--- src/rtl/reaction_timer_core.sv ---
// Reaction-game timing datapath: random down-count for the FSM and ms reaction measurement with best-time tracking.
// Outputs are registered, so they update one clk after an enable edge is sampled; there is no backpressure (level enables only).
module reaction_timer_core #(
  parameter int TICK_DIV = 50000,
  parameter int CD_MIN   = 1000,
  parameter int RND_BITS = 11,
  parameter int RT_MAX   = 9999
) (
  input  logic        clk,
  input  logic        Reset,
  input  logic        en_dc,
  input  logic        en_c,
  output logic [11:0] countdown,
  output logic [13:0] reaction,
  output logic        rt_valid,
  output logic        overflow,
  output logic [13:0] best
);

  localparam int PW = (TICK_DIV > 1) ? $clog2(TICK_DIV) : 1;
  localparam logic [PW-1:0] TICK_LAST = PW'(TICK_DIV - 1);
  localparam logic [11:0]   CD_MIN_W  = 12'(CD_MIN);
  localparam logic [13:0]   RT_MAX_W  = 14'(RT_MAX);

  // The largest possible load must stay below 0xFFF, which is reserved as the idle value.
  if (CD_MIN + (1 << RND_BITS) - 1 > 4094) begin : g_bad_cd_range
    $error("reaction_timer_core: CD_MIN + 2**RND_BITS - 1 exceeds 4094");
  end

  typedef enum logic [1:0] {R_IDLE, R_COUNT, R_DONE} r_state_t;

  logic            en_dc_q, en_c_q;
  logic            rise_dc, rise_c, fall_c;
  logic [PW-1:0]   presc;
  logic            tick;
  logic [15:0]     lfsr;
  logic            lfsr_fb;
  logic [11:0]     cd_load;

  r_state_t        state, state_d;
  logic [13:0]     cnt, cnt_d;
  logic [13:0]     reaction_d, best_d;
  logic            rt_valid_d, overflow_d;

  assign rise_dc = en_dc & ~en_dc_q;
  assign rise_c  = en_c & ~en_c_q;
  assign fall_c  = ~en_c & en_c_q;
  assign tick    = (presc == TICK_LAST) && !(rise_dc || rise_c);
  assign lfsr_fb = lfsr[0] ^ lfsr[2] ^ lfsr[3] ^ lfsr[5];
  assign cd_load = CD_MIN_W + {{(12-RND_BITS){1'b0}}, lfsr[RND_BITS-1:0]};

  always_ff @(posedge clk or posedge Reset) begin
    if (Reset) begin
      en_dc_q   <= 1'b0;
      en_c_q    <= 1'b0;
      presc     <= '0;
      lfsr      <= 16'hACE1;
      countdown <= 12'hFFF;
    end else begin
      en_dc_q <= en_dc;
      en_c_q  <= en_c;
      lfsr    <= {lfsr_fb, lfsr[15:1]};
      // A start of either measurement realigns the ms grid to that start.
      if (rise_dc || rise_c || presc == TICK_LAST)
        presc <= '0;
      else
        presc <= presc + PW'(1);
      if (!en_dc)
        countdown <= 12'hFFF;
      else if (rise_dc)
        countdown <= cd_load;
      else if (tick && countdown != 12'd0)
        countdown <= countdown - 12'd1;
    end
  end

  always_ff @(posedge clk or posedge Reset) begin
    if (Reset) begin
      state    <= R_IDLE;
      cnt      <= '0;
      reaction <= '0;
      rt_valid <= 1'b0;
      overflow <= 1'b0;
      best     <= RT_MAX_W;
    end else begin
      state    <= state_d;
      cnt      <= cnt_d;
      reaction <= reaction_d;
      rt_valid <= rt_valid_d;
      overflow <= overflow_d;
      best     <= best_d;
    end
  end

  always_comb begin
    state_d    = state;
    cnt_d      = cnt;
    reaction_d = reaction;
    rt_valid_d = 1'b0;
    overflow_d = overflow;
    best_d     = best;
    case (state)
      R_IDLE, R_DONE: begin
        if (rise_c) begin
          state_d    = R_COUNT;
          cnt_d      = '0;
          overflow_d = 1'b0;
        end
      end
      R_COUNT: begin
        if (tick) begin
          if (cnt < RT_MAX_W) cnt_d = cnt + 14'd1;
          else                overflow_d = 1'b1;
        end
        // The latch includes a tick landing in the release cycle.
        if (fall_c) begin
          state_d    = R_DONE;
          reaction_d = cnt_d;
          rt_valid_d = 1'b1;
          if (!overflow_d && cnt_d < best) best_d = cnt_d;
        end
      end
      default: state_d = R_IDLE;
    endcase
  end

endmodule

--- config.mk ---
export PLATFORM = ihp-sg13g2
export DESIGN_NAME = reaction_timer_core
export DESIGN_NICKNAME = d
export VERILOG_FILES = /design/src/rtl/reaction_timer_core.sv
export SDC_FILE = /design/constraint.sdc
export NUM_CORES = 1
export LEC_CHECK = 0
export BUFFER_PORTS_ARGS = -buffer_cell sg13g2_buf_2
export CAP_MARGIN = 20
export CORE_UTILIZATION = 54
export CTS_CLUSTER_DIAMETER = 60
export DETAILED_ROUTE_END_ITERATION = 8
export PLACE_DENSITY_LB_ADDON = 0.2
export SLEW_MARGIN = 10
export SYNTH_ARGS = -nofsm -noshare
export SYNTH_HDL_FRONTEND = slang
export SYNTH_SLANG_ARGS = --single-unit
export TNS_END_PERCENT = 50
--- constraint.sdc ---
create_clock -name clk -period 2 [get_ports clk]
set_input_delay 0.3 -clock clk [delete_from_list [all_inputs] [get_ports clk]]
set_output_delay 0.3 -clock clk [all_outputs]
set_load 0.005 [all_outputs]
Word level (Yosys, flattened, before mapping)
Cells that the tools add are included.
{"block": "word_totals", "register_bits": 92, "in_bits": 4, "output_inout_bits": 42, "wordCells": 66}
{"block": "classes", "add_sub_neg": 4, "order_cmp": 2, "n_eq_ne": 6, "n_mux": 19, "bitwise": 9, "reduce_logical": 15}
{"op": "$mux W14", "count": 4}
{"op": "$mux W12", "count": 3}
{"op": "$pmux W14 S2", "count": 1}
{"op": "$add A16 B1 Y16 const B", "count": 1}
{"op": "$eq A16 B16 Y1 const B", "count": 1}
{"op": "$mux W16", "count": 1}
{"op": "$add A14 B1 Y14 const B", "count": 1}
{"op": "$lt A14 B14 Y1", "count": 1}
{"op": "$lt A14 B14 Y1 const B", "count": 1}
{"op": "$add A10 B11 Y12 const A", "count": 1}
{"op": "$reduce_bool A12 Y1", "count": 1}
{"op": "$sub A12 B1 Y12 const B", "count": 1}
{"op": "$mux W1", "count": 6}
{"op": "$reduce_and A2 Y1", "count": 3}
{"op": "$mux W2", "count": 2}
{"op": "$ne A2 B2 Y1 const B", "count": 2}
{"op": "$pmux W2 S2", "count": 1}
{"op": "$and A1 B1 Y1", "count": 3}
{"op": "$logic_and A1 B1 Y1", "count": 3}
{"op": "$ne A3 B1 Y1 const B", "count": 1}
{"op": "$not A1 Y1", "count": 3}
{"op": "$reduce_and A3 Y1", "count": 1}
{"op": "$xor A1 B1 Y1", "count": 3}
{"op": "$eq A2 B1 Y1 const B", "count": 1}
{"op": "7 further kinds", "count": 9}

Longest topological paths before layout
Gate-level depths: netlist of the first run.
{"block": "logic_depth", "word_depth": 10, "mapped_depth": 16, "mapped_depth_nobuf": 10}

Worst setup path after synthesis of the first run
OpenSTA, ideal clock, no wires.
{"block": "synth_path", "path_type": "register to register", "startpoint": "reg presc[0]", "endpoint": "reg best[13]", "setup_time_ns": 0.121, "arrival_ns": 1.956, "t_required_ns": 1.879, "path_slack_ns": -0.077, "stages_incl_launch_ff": 15, "n_path_buf": 4, "synth_period_minus_slack_ns": 2.077, "cell_sequence": "dfrbpq_1 > and4_1 > buf_8 > nand4_1 > buf_4 > or3_1 > buf_4 > nor3_1 > mux2_1 > a221oi_1 > and2_1 > o21ai_1 > buf_8 > or4_1 > nand3_1"}
{"block": "synth_via", "elab_chain_cells": 7, "elab_cells_between_ends": 10, "cone_classes": "order compare: 1; eq/ne: 1; mux: 4; reduce/logical: 4"}
{"item": "start, declared", "line": "34", "text": "logic [PW-1:0] presc;"}
{"item": "start signal, assigned", "line": "67", "text": "presc <= presc + PW'(1);"}
{"item": "$eq A16 B16 Y1 *", "line": "48", "text": "assign tick = (presc == TICK_LAST) && !(rise_dc || rise_c);"}
{"item": "$logic_and A1 B1 Y1 *", "line": "48"}
{"item": "$mux W14 or $mux W1 (tied branches)", "line": "111", "text": "if (tick) begin"}
{"item": "$mux W14 or $mux W1 (tied branches)", "line": "102", "text": "case (state)"}
{"item": "$lt A14 B14 Y1 or $logic_not A1 Y1 (tied branches)", "line": "120", "text": "if (!overflow_d && cnt_d < best) best_d = cnt_d;"}
{"item": "$logic_and A1 B1 Y1", "line": "120"}
{"item": "$reduce_and A3 Y1 (no source line)"}
{"item": "end signal, assigned", "line": "91", "text": "best <= best_d;"}
{"item": "end, declared", "line": "17", "text": "output logic [13:0] best"}
Mark *: on every way between the ends. The rest lies on a longest branch, timed or not. The select of a mux whose other input is x is not followed.
A chain may end at the register's enable or synchronous reset.

Worst setup path after layout of the first run
{"block": "layout_path", "startpoint": "reg presc[3]", "endpoint": "reg best[1]"}
Same word-level chain as after synthesis.

==> impl_metrics.toml, run 1 <==
[sta]
finalHoldViolCount = 0
rsz0062_at_grt = "yes"
fmax_mhz = 484.8
max_slew.worst_pin.slew_ps = 337.7
worst_slack_ps = -62.70
skew_ps = 5.379
period_minus_slack_ps = 2063
finalSetupTns_ps = -399.0
final-max-slew-violation-count = 0
fin_crit_sh_pct = 103.1
max_slew_margin_pct = 86.53
hold_ws_ps = 143.2
setup_viol = 11
fanout_violations = 1

[flow_run]
drv_cap = 0

[clocking]
cts_root_buf = "buf_4"
cts_tree = "done"
cts_max_level = 4
clock_latency_ps = 330
clock-sinks = 92
clk_pin_slew_ps = 40
cts_max_path_buffers = 2
cts_hold_buf = 0
cts_buffers = 17

[grt]
grt_remaining_overflow = 0
grtUsageTotal_pct = 9.181
grt_pass1_wl_mm = 31.16
grt_pass1_vias = 4985
grt_max_degree = 17
antenna_found_initial = 0

[floorplan]
initial_core_util_pct = 55.44
n_tap_cell = 0
ios = 46
num_rows = 35
die-area_um2 = 28940
die_y_um = 170.1
die_w_um = 170.1
design.core.area_um2 = 17780

[synthesis]
netlist_top_cells_area = "dfrbpq_1, xnor2_1, nor2_1"
ys_types = 35
synth-seq-cells = 92
ys_seq_area_share_pct = 45.72
ys.flop_type = "dfrbpq_1"
synth.most_common_cell = "dfrbpq_1"
synthTopCellsByCount = "dfrbpq_1, nor2_1, inv_1, nand2_1, a21oi_1"
yosysWarningCount = 1
syn-num-nets = 634
syn_area_per_cell_um2 = 15.65
synth_area_um2 = 9858
synth_top_area_share_pct = 45.72
syn-instance-count = 630
synth_top_cell_by_area = "dfrbpq_1"

[power_and_ir_drop]
p_total_w = 0.004973
powerDensity_nw_per_um2 = 436.1
p_leak_nw = 457.5
ir_drop_uv = 7379

[cells_and_area]
area_delta_synth_final_pct = 15.68
final_nets = 786
drive_gt1_share_pct = 15.31
antenna_cells = 0

[placement]
place_hpwl_mm = 14.48
gp_congestion = 0.5102
pre_cts_ws_ps = -152.9
portBuffers = 45

[min_path]
hp-class = "primary input to register"
hp-start = "en_c"

[detailed_routing]
finalWirelength_mm = 19.02
avgRoutedWirePerCell_um = 24.26
drc = 0
ant_nets = 0
drt_first_iter_violations = 230
first_pass_iters = 5
via_per_inst = 6.246
vias = 4897

[worst_setup_path]
crit_arrival_ps = 2270
rr_startpoint = "presc[3]"
path_class = "register to register"
cp_data_required_time_ps = 2210
critPathLaunch = "presc[3]"
setup.worst_path.end_class = "register"
critPathLaunchType = "register"
crit_fanout = 7

[status]
violations = "max-fanout violations, negative setup slack"
status = "complete, but fails checks"
cells in the final DEF (no fill, tap or decap), types with 2 or more instances in the layout:
master,netlist,layout
or2_1,8,8
nor3_2,3,5
xnor2_1,37,37
a22oi_1,12,12
inv_1,49,52
and2_1,31,31
buf_4,10,3
buf_8,8,28
nor2_2,0,2
nand2_1,49,49
buf_2,9,63
a21oi_1,42,39
or4_1,7,7
nor4_2,5,11
nor2b_1,9,9
nand2b_1,8,8
nor3_1,26,24
dfrbpq_1,92,91
and4_1,3,3
xor2_1,10,10
nand4_1,12,12
nor2_1,65,63
a221oi_1,20,20
nand3_1,23,23
and3_1,5,4
mux2_1,6,6
a21o_1,4,4
a21oi_2,0,3
or3_1,4,4
buf_1,21,106
nor4_1,13,7
o21ai_1,34,34
sequential cells by signal, indices dropped and copies added (netlist names):
name and cells:
lfsr 16, presc 16, best 14, cnt 14, reaction 14, countdown 12, state 2, en_c_q 1
en_dc_q 1, overflow 1, rt_valid 1
worst max-delay path: stages, from the launching register on:
cell      delay [ps]
dfrbpq_2         190
and4_1           180
nand4_1          160
buf_2            140
buf_8             90
nor4_2           190
and3_2           210
or2_1             90
and2_1           110
buf_1            150
buf_1            130
nor3_1            40
a221oi_1         190
nand2_1           70
kinds of logic (layout without fill, tap and decap cells):
kind of cell | Yosys count | after routing | synth area share, %
compound gates | 112 | 112 | 11.78
xor+xnor | 47 | 47 | 6.921
buf+inv | 99 | 253 | 9.075
flops | 92 | 92 | 45.72
mux | 6 | 6 | 1.104
simple gates | 274 | 274 | 25.40
final timing paths:
kind                       endpoint  slack [ps]  depth (start not counted)
setup / recovery            best[1]         -60                         13
hold / removal               en_c_q         140                          2
setup reg to reg            best[1]         -60                         13
hold reg to reg            lfsr[10]         200                          0
max in group asynchronous   best[1]        1210                          4
min in group asynchronous  state[1]         230                          2
power by group:
part           total (W)  internal (W)  switching (W)
registers        0.00287       0.00274       0.000130
clock network    0.00108      0.000609       0.000469
logic            0.00102      0.000479       0.000542
stage by stage:
step,std cells,instance area (µm²),utilization [%]
after floorplan,630,9859,-
after global placement,750,10720,60.31
after detailed placement,750,10720,60.31
after CTS,779,11290,63.47
after global routing,784,11400,64.13
final,784,11400,64.13
layer usage:
metal | GRT usage [%] | vias to the layer above | share of wire (%) | routed length (µm)
Metal5 | 0 | - | 0.16 | 30
Metal3 | 14.14 | 137 | 43 | 8259
Metal1 | - | 2520 | - | -
Metal4 | 0 | 6 | 2.8 | 525
Metal2 | 23.60 | 2234 | 54 | 10210
layout make-up:
type / count / area [µm²]
clock buffers: 17 / 391.9
repair buffers: 183 / 1653
fillers: 933 / 6378
inverters: 49 / 268.5
clock inverters: 4 / 21.77
flip-flops and latches: 92 / 4509
multi-input cells: 439 / 4560
what timing repair did:
action	4_1_cts	5_1_grt
endpoints found under the setup margin	12	19
setup buffers	8	5
gates resized for setup	13	14
pin swaps	12	14
No activity file was read; power rests on OpenSTA's default activity.
==> inputs of run 2 (changes only) <==
--- a/config.mk
+++ b/config.mk
@@ -10,7 +10,8 @@
 export CORE_UTILIZATION = 54
 export CTS_CLUSTER_DIAMETER = 60
 export DETAILED_ROUTE_END_ITERATION = 8
-export PLACE_DENSITY_LB_ADDON = 0.2
+export PLACE_DENSITY = 0.78
+export SKIP_CTS_REPAIR_TIMING = 1
 export SLEW_MARGIN = 10
 export SYNTH_ARGS = -nofsm -noshare
 export SYNTH_HDL_FRONTEND = slang
==> run 2 against run 1 <==
The run still ends with max-fanout violations, negative setup slack unresolved. Global-route usage is 0.066 points lower. Cell count is 0.13% lower. Non-clock buffer count down 1. Die area unchanged. First-iteration DRC count grew 55%. Critical path depth unchanged. Sequential power is essentially flat. Flip-flop and latch count is the same. Combinational power rose by 13%. Via count is 2.9% higher. Hold slack lost 5.3 ps.
==> impl_metrics.toml, run 2 (synthesis gave the netlist of run 1 again) <==
[worst_setup_path]
crit_slowest_cell = "nor4_1"
crit_family = "simple AND/OR/NAND/NOR gates"
path_class = "register to register"
slowest_delay_ps = 220
cp_data_required_time_ps = 2210
crit_fanout = 7
crit_chain = "or4_1, or3_1, or3_1, buf_4, nor4_1, nor4_2, a221oi_1, and2_1, o21ai_1, buf_4, buf_8, a21o_1, a22oi_1"
crit_arrival_ps = 2320
setup.worst_path.end_class = "register"
critical_path_buf_inv_count = 3
rrSetupSlack_ps = -110
critPathLaunchType = "register"

[sta]
max_slew_margin_pct = 84.40
worst_slack_ps = -110.8
skew_ps = 10.48
setup_viol = 12
rsz0062_at_grt = "yes"
hold_ws_ps = 137.9
finalSetupTns_ps = -731.1
final-max-slew-violation-count = 0
max_slew.worst_pin.slew_ps = 391.1
fmax_mhz = 473.8
period_minus_slack_ps = 2111
fanout_violations = 1
fin_crit_sh_pct = 105.5
finalHoldViolCount = 0

[cells_and_area]
seqCellArea_um2 = 4511
final_cell_mix = "buf_1, dfrbpq_1, nor2_1, buf_2, inv_1"
stdcell_area_um2 = 11420
area_delta_synth_final_pct = 15.88
layout_commonest_cell = "buf_1"
final_nets = 785
fillCellCount = 884
top_regs = "lfsr (16), presc (16)"
drive_gt1_share_pct = 14.94
antenna_cells = 0
multi_input_area_um2 = 4563

[floorplan]
ios = 46
n_tap_cell = 0
die_w_um = 170.1
initial_core_util_pct = 55.44
num_rows = 35
design.core.area_um2 = 17780
die_y_um = 170.1
die-area_um2 = 28940

[power_and_ir_drop]
p_leak_nw = 464.0
ir_drop_uv = 4318
p_total_w = 0.005113
powerDensity_nw_per_um2 = 447.6

[detailed_routing]
drc = 0
vias = 5040
finalWirelength_mm = 19.23
ant_nets = 0
drt_first_iter_violations = 357
first_pass_iters = 5
avgRoutedWirePerCell_um = 24.56
via_per_inst = 6.437

[placement]
pre_cts_ws_ps = -131.9
place_area_um2 = 10720
portBuffers = 45
gp_congestion = 0.5238
place_hpwl_mm = 14.54

[flow_run]
drv_cap = 0

[clocking]
cts_tree = "done"
cts_max_path_buffers = 2
cts_max_level = 4
clk_pin_slew_ps = 40
cts_root_buf = "buf_4"
clock-sinks = 92
cts_buffers = 17
clock_latency_ps = 340

[grt]
grt_pass1_wl_mm = 30.83
grt_remaining_overflow = 0
grt_max_degree = 17
antenna_found_initial = 0
grt_pass1_vias = 4925
grtUsageTotal_pct = 9.116

[min_path]
hp-class = "primary input to register"

[status]
violations = "max-fanout violations, negative setup slack"
status = "complete, but fails checks"
-- run 2: changes by cell type in the layout (fill, tap and decap cells not counted), sizes merged --
| cell | previous run | this run |
|---|---|---|
| buf | 200 | 199 |
-- run 2: layout make-up --
type	instances	share of cell area, %
clock buffers	17	3.431
clock inverters	4	0.1906
inverters	49	2.351
multi-input cells	439	39.95
flip-flops and latches	92	39.49
repair buffers	182	14.60
-- run 2: final timing paths --
kind                           start  cells past startpoint             to
setup / recovery           presc[12]                     13       best[10]
hold / removal                  en_c                      2         en_c_q
setup reg to reg           presc[12]                     13       best[10]
hold reg to reg             lfsr[11]                      0       lfsr[10]
max in group asynchronous      Reset                      4  countdown[10]
min in group asynchronous      Reset                      2   reaction[13]
-- run 2: layer usage --
| layer | up-vias | wire (µm) | track usage (%) |
|---|---|---|---|
| Metal4 | 2 | 1083 | 0.1734 |
| Metal5 | - | 2 | 0 |
| Metal3 | 223 | 8140 | 13.59 |
| Metal2 | 2289 | 10010 | 23.84 |
| Metal1 | 2526 | - | - |
-- run 2: metrics by stage --
step,instances,utilization [%]
final,783,64.24
after global routing,783,64.24
after CTS,773,62.59
after detailed placement,752,60.27
after global placement,752,60.27
after floorplan,630,-
-- run 2: worst reg2reg max path: cells and delay by family (launching register included) --
| kind | cells | stage delay (ps) |
|---|---|---|
| AND/OR/NAND/NOR | 6 | 1030 |
| buffers and inverters | 3 | 320 |
| flip-flops | 1 | 190 |
| AO/OA/AOI/OAI | 4 | 460 |
-- run 2: where the power goes --
group / switching, W / internal, W
registers: 0.000124 / 0.00274
clock network: 0.000484 / 0.000610
logic: 0.000578 / 0.000575
==> inputs of run 3 (changes only) <==
--- a/config.mk
+++ b/config.mk
@@ -11,8 +11,9 @@
 export CTS_CLUSTER_DIAMETER = 60
 export DETAILED_ROUTE_END_ITERATION = 8
 export PLACE_DENSITY = 0.78
+export RECOVER_POWER = 50
 export SKIP_CTS_REPAIR_TIMING = 1
-export SLEW_MARGIN = 10
+export SLEW_MARGIN = 20
 export SYNTH_ARGS = -nofsm -noshare
 export SYNTH_HDL_FRONTEND = slang
 export SYNTH_SLANG_ARGS = --single-unit
==> run 3 against run 2 <==
The run still ends with max-fanout violations, negative setup slack unresolved. Clock power about the same. Count of clock-buffer cells in the layout stayed put. Maximum frequency down 0.12%. Critical path depth did not move. Flip-flop and latch count is the same. Critical path type unchanged. Critical endpoint unchanged.
==> impl_metrics.toml, run 3 (synthesis gave the netlist of run 1 again) <==
[worst_setup_path]
slowest_delay_ps = 220
cp_data_required_time_ps = 2210
critPathLaunchType = "register"
crit_fanout = 7
crit_arrival_ps = 2320
crit_chain = "or4_1, or3_1, or3_1, buf_4, nor4_1, nor4_2, a221oi_1, and2_1, o21ai_1, buf_4, buf_8, a21o_1, a22oi_1"
setup.worst_path.end_class = "register"
crit_slowest_cell = "nor4_1"
path_class = "register to register"

[clocking]
cts_max_level = 4
cts_buffers = 17
cts_max_path_buffers = 2
clk_pin_slew_ps = 40
cts_tree = "done"
clock_latency_ps = 340
clock-sinks = 92
cts_root_buf = "buf_4"

[detailed_routing]
ant_nets = 0
vias = 5033
via_per_inst = 6.428
drc = 0
first_pass_iters = 4
drt_first_iter_violations = 359
avgRoutedWirePerCell_um = 24.54
finalWirelength_mm = 19.21

[cells_and_area]
utilization_pct = 64.20
layout_commonest_cell = "buf_1"
seqCellArea_um2 = 4511
top_regs = "lfsr (16), presc (16)"
final_nets = 785
antenna_cells = 0
multi_input_area_um2 = 4563
final_cell_mix = "buf_1, dfrbpq_1, nor2_1, buf_2, inv_1"
fillCellCount = 885
drive_gt1_share_pct = 14.43
area_delta_synth_final_pct = 15.81

[placement]
place_hpwl_mm = 14.54
gp_congestion = 0.5238
portBuffers = 45

[floorplan]
n_tap_cell = 0
num_rows = 35
die_y_um = 170.1
initial_core_util_pct = 55.44
die_w_um = 170.1
die-area_um2 = 28940
ios = 46
design.core.area_um2 = 17780

[flow_run]
drv_cap = 0

[power_and_ir_drop]
p_total_w = 0.005110
ir_drop_uv = 4314
powerDensity_nw_per_um2 = 447.6
p_leak_nw = 464.1

[grt]
grt_pass1_wl_mm = 30.83
grt_pass1_vias = 4925
grt_max_degree = 17
grt_remaining_overflow = 0
grtUsageTotal_pct = 9.116
antenna_found_initial = 0

[sta]
period_minus_slack_ps = 2113
fmax_mhz = 473.2
fin_crit_sh_pct = 105.7
finalHoldViolCount = 0
max_slew_margin_pct = 84.44
final-max-slew-violation-count = 0
skew_ps = 6.204
fanout_violations = 1
rsz0062_at_grt = "yes"
worst_slack_ps = -113.2
setup_viol = 12
max_slew.worst_pin.slew_ps = 390.1

[status]
status = "complete, but fails checks"
violations = "max-fanout violations, negative setup slack"

[min_path]
hp-class = "primary input to register"
-- run 3: cell types whose count changed in the layout (fill, tap and decap cells not counted) --
cell   before  now
buf_1     107  110
buf_2      57   54
inv_1      52   53
inv_2       1    0
-- run 3: power by group --
part	switching, W	internal, W	total, W
logic	0.000578	0.000574	0.00115
registers	0.000124	0.00274	0.00287
clock network	0.000483	0.000609	0.00109
-- run 3: routing by layer --
layer / vias to the layer above / wire length [µm] / global-route usage [%]
Metal4: 8 / 1095 / 0.1734
Metal3: 223 / 8053 / 13.59
Metal1: 2525 / - / -
Metal5: - / 48 / 0
Metal2: 2277 / 10020 / 23.84
-- run 3: cell type report --
cell class | instances | area share (%)
clock buffers | 17 | 3.433
multi-input cells | 439 | 39.97
flip-flops and latches | 92 | 39.51
clock inverters | 4 | 0.1907
repair buffers | 182 | 14.56
inverters | 49 | 2.336
-- run 3: metrics by stage --
step,setup TNS [ps],hold WS (ps),worst slack (ps),instance area (µm²),instances
6_report,-807.0,138.0,-113.2,11420,783
5_1_grt,-2301,107.8,-233.8,11420,783
4_1_cts,-1005,121.3,-151.4,11130,773
3_5_place_dp,-832.4,184.2,-131.9,10720,752
3_3_place_gp,-29.85,184.5,-15.30,10720,752
2_1_floorplan,-678.0,183.6,-77.49,9859,630
-- run 3: worst paths after layout --
check / start / endpoint / slack, ps / depth (start not counted)
max: presc[12] / best[10] / -110 / 13
min in group asynchronous: Reset / reaction[13] / 240 / 2
max reg2reg: presc[12] / best[10] / -110 / 13
min reg2reg: lfsr[11] / lfsr[10] / 200 / 0
min: en_c / en_c_q / 140 / 2
max in group asynchronous: Reset / countdown[0] / 1210 / 4
-- run 3: worst max-delay path, delay by kind of cell (launching register included) --
family          cells  cell delay [ps]
simple gates        6             1030
compound gates      4              460
buf+inv             3              320
flops               1              190
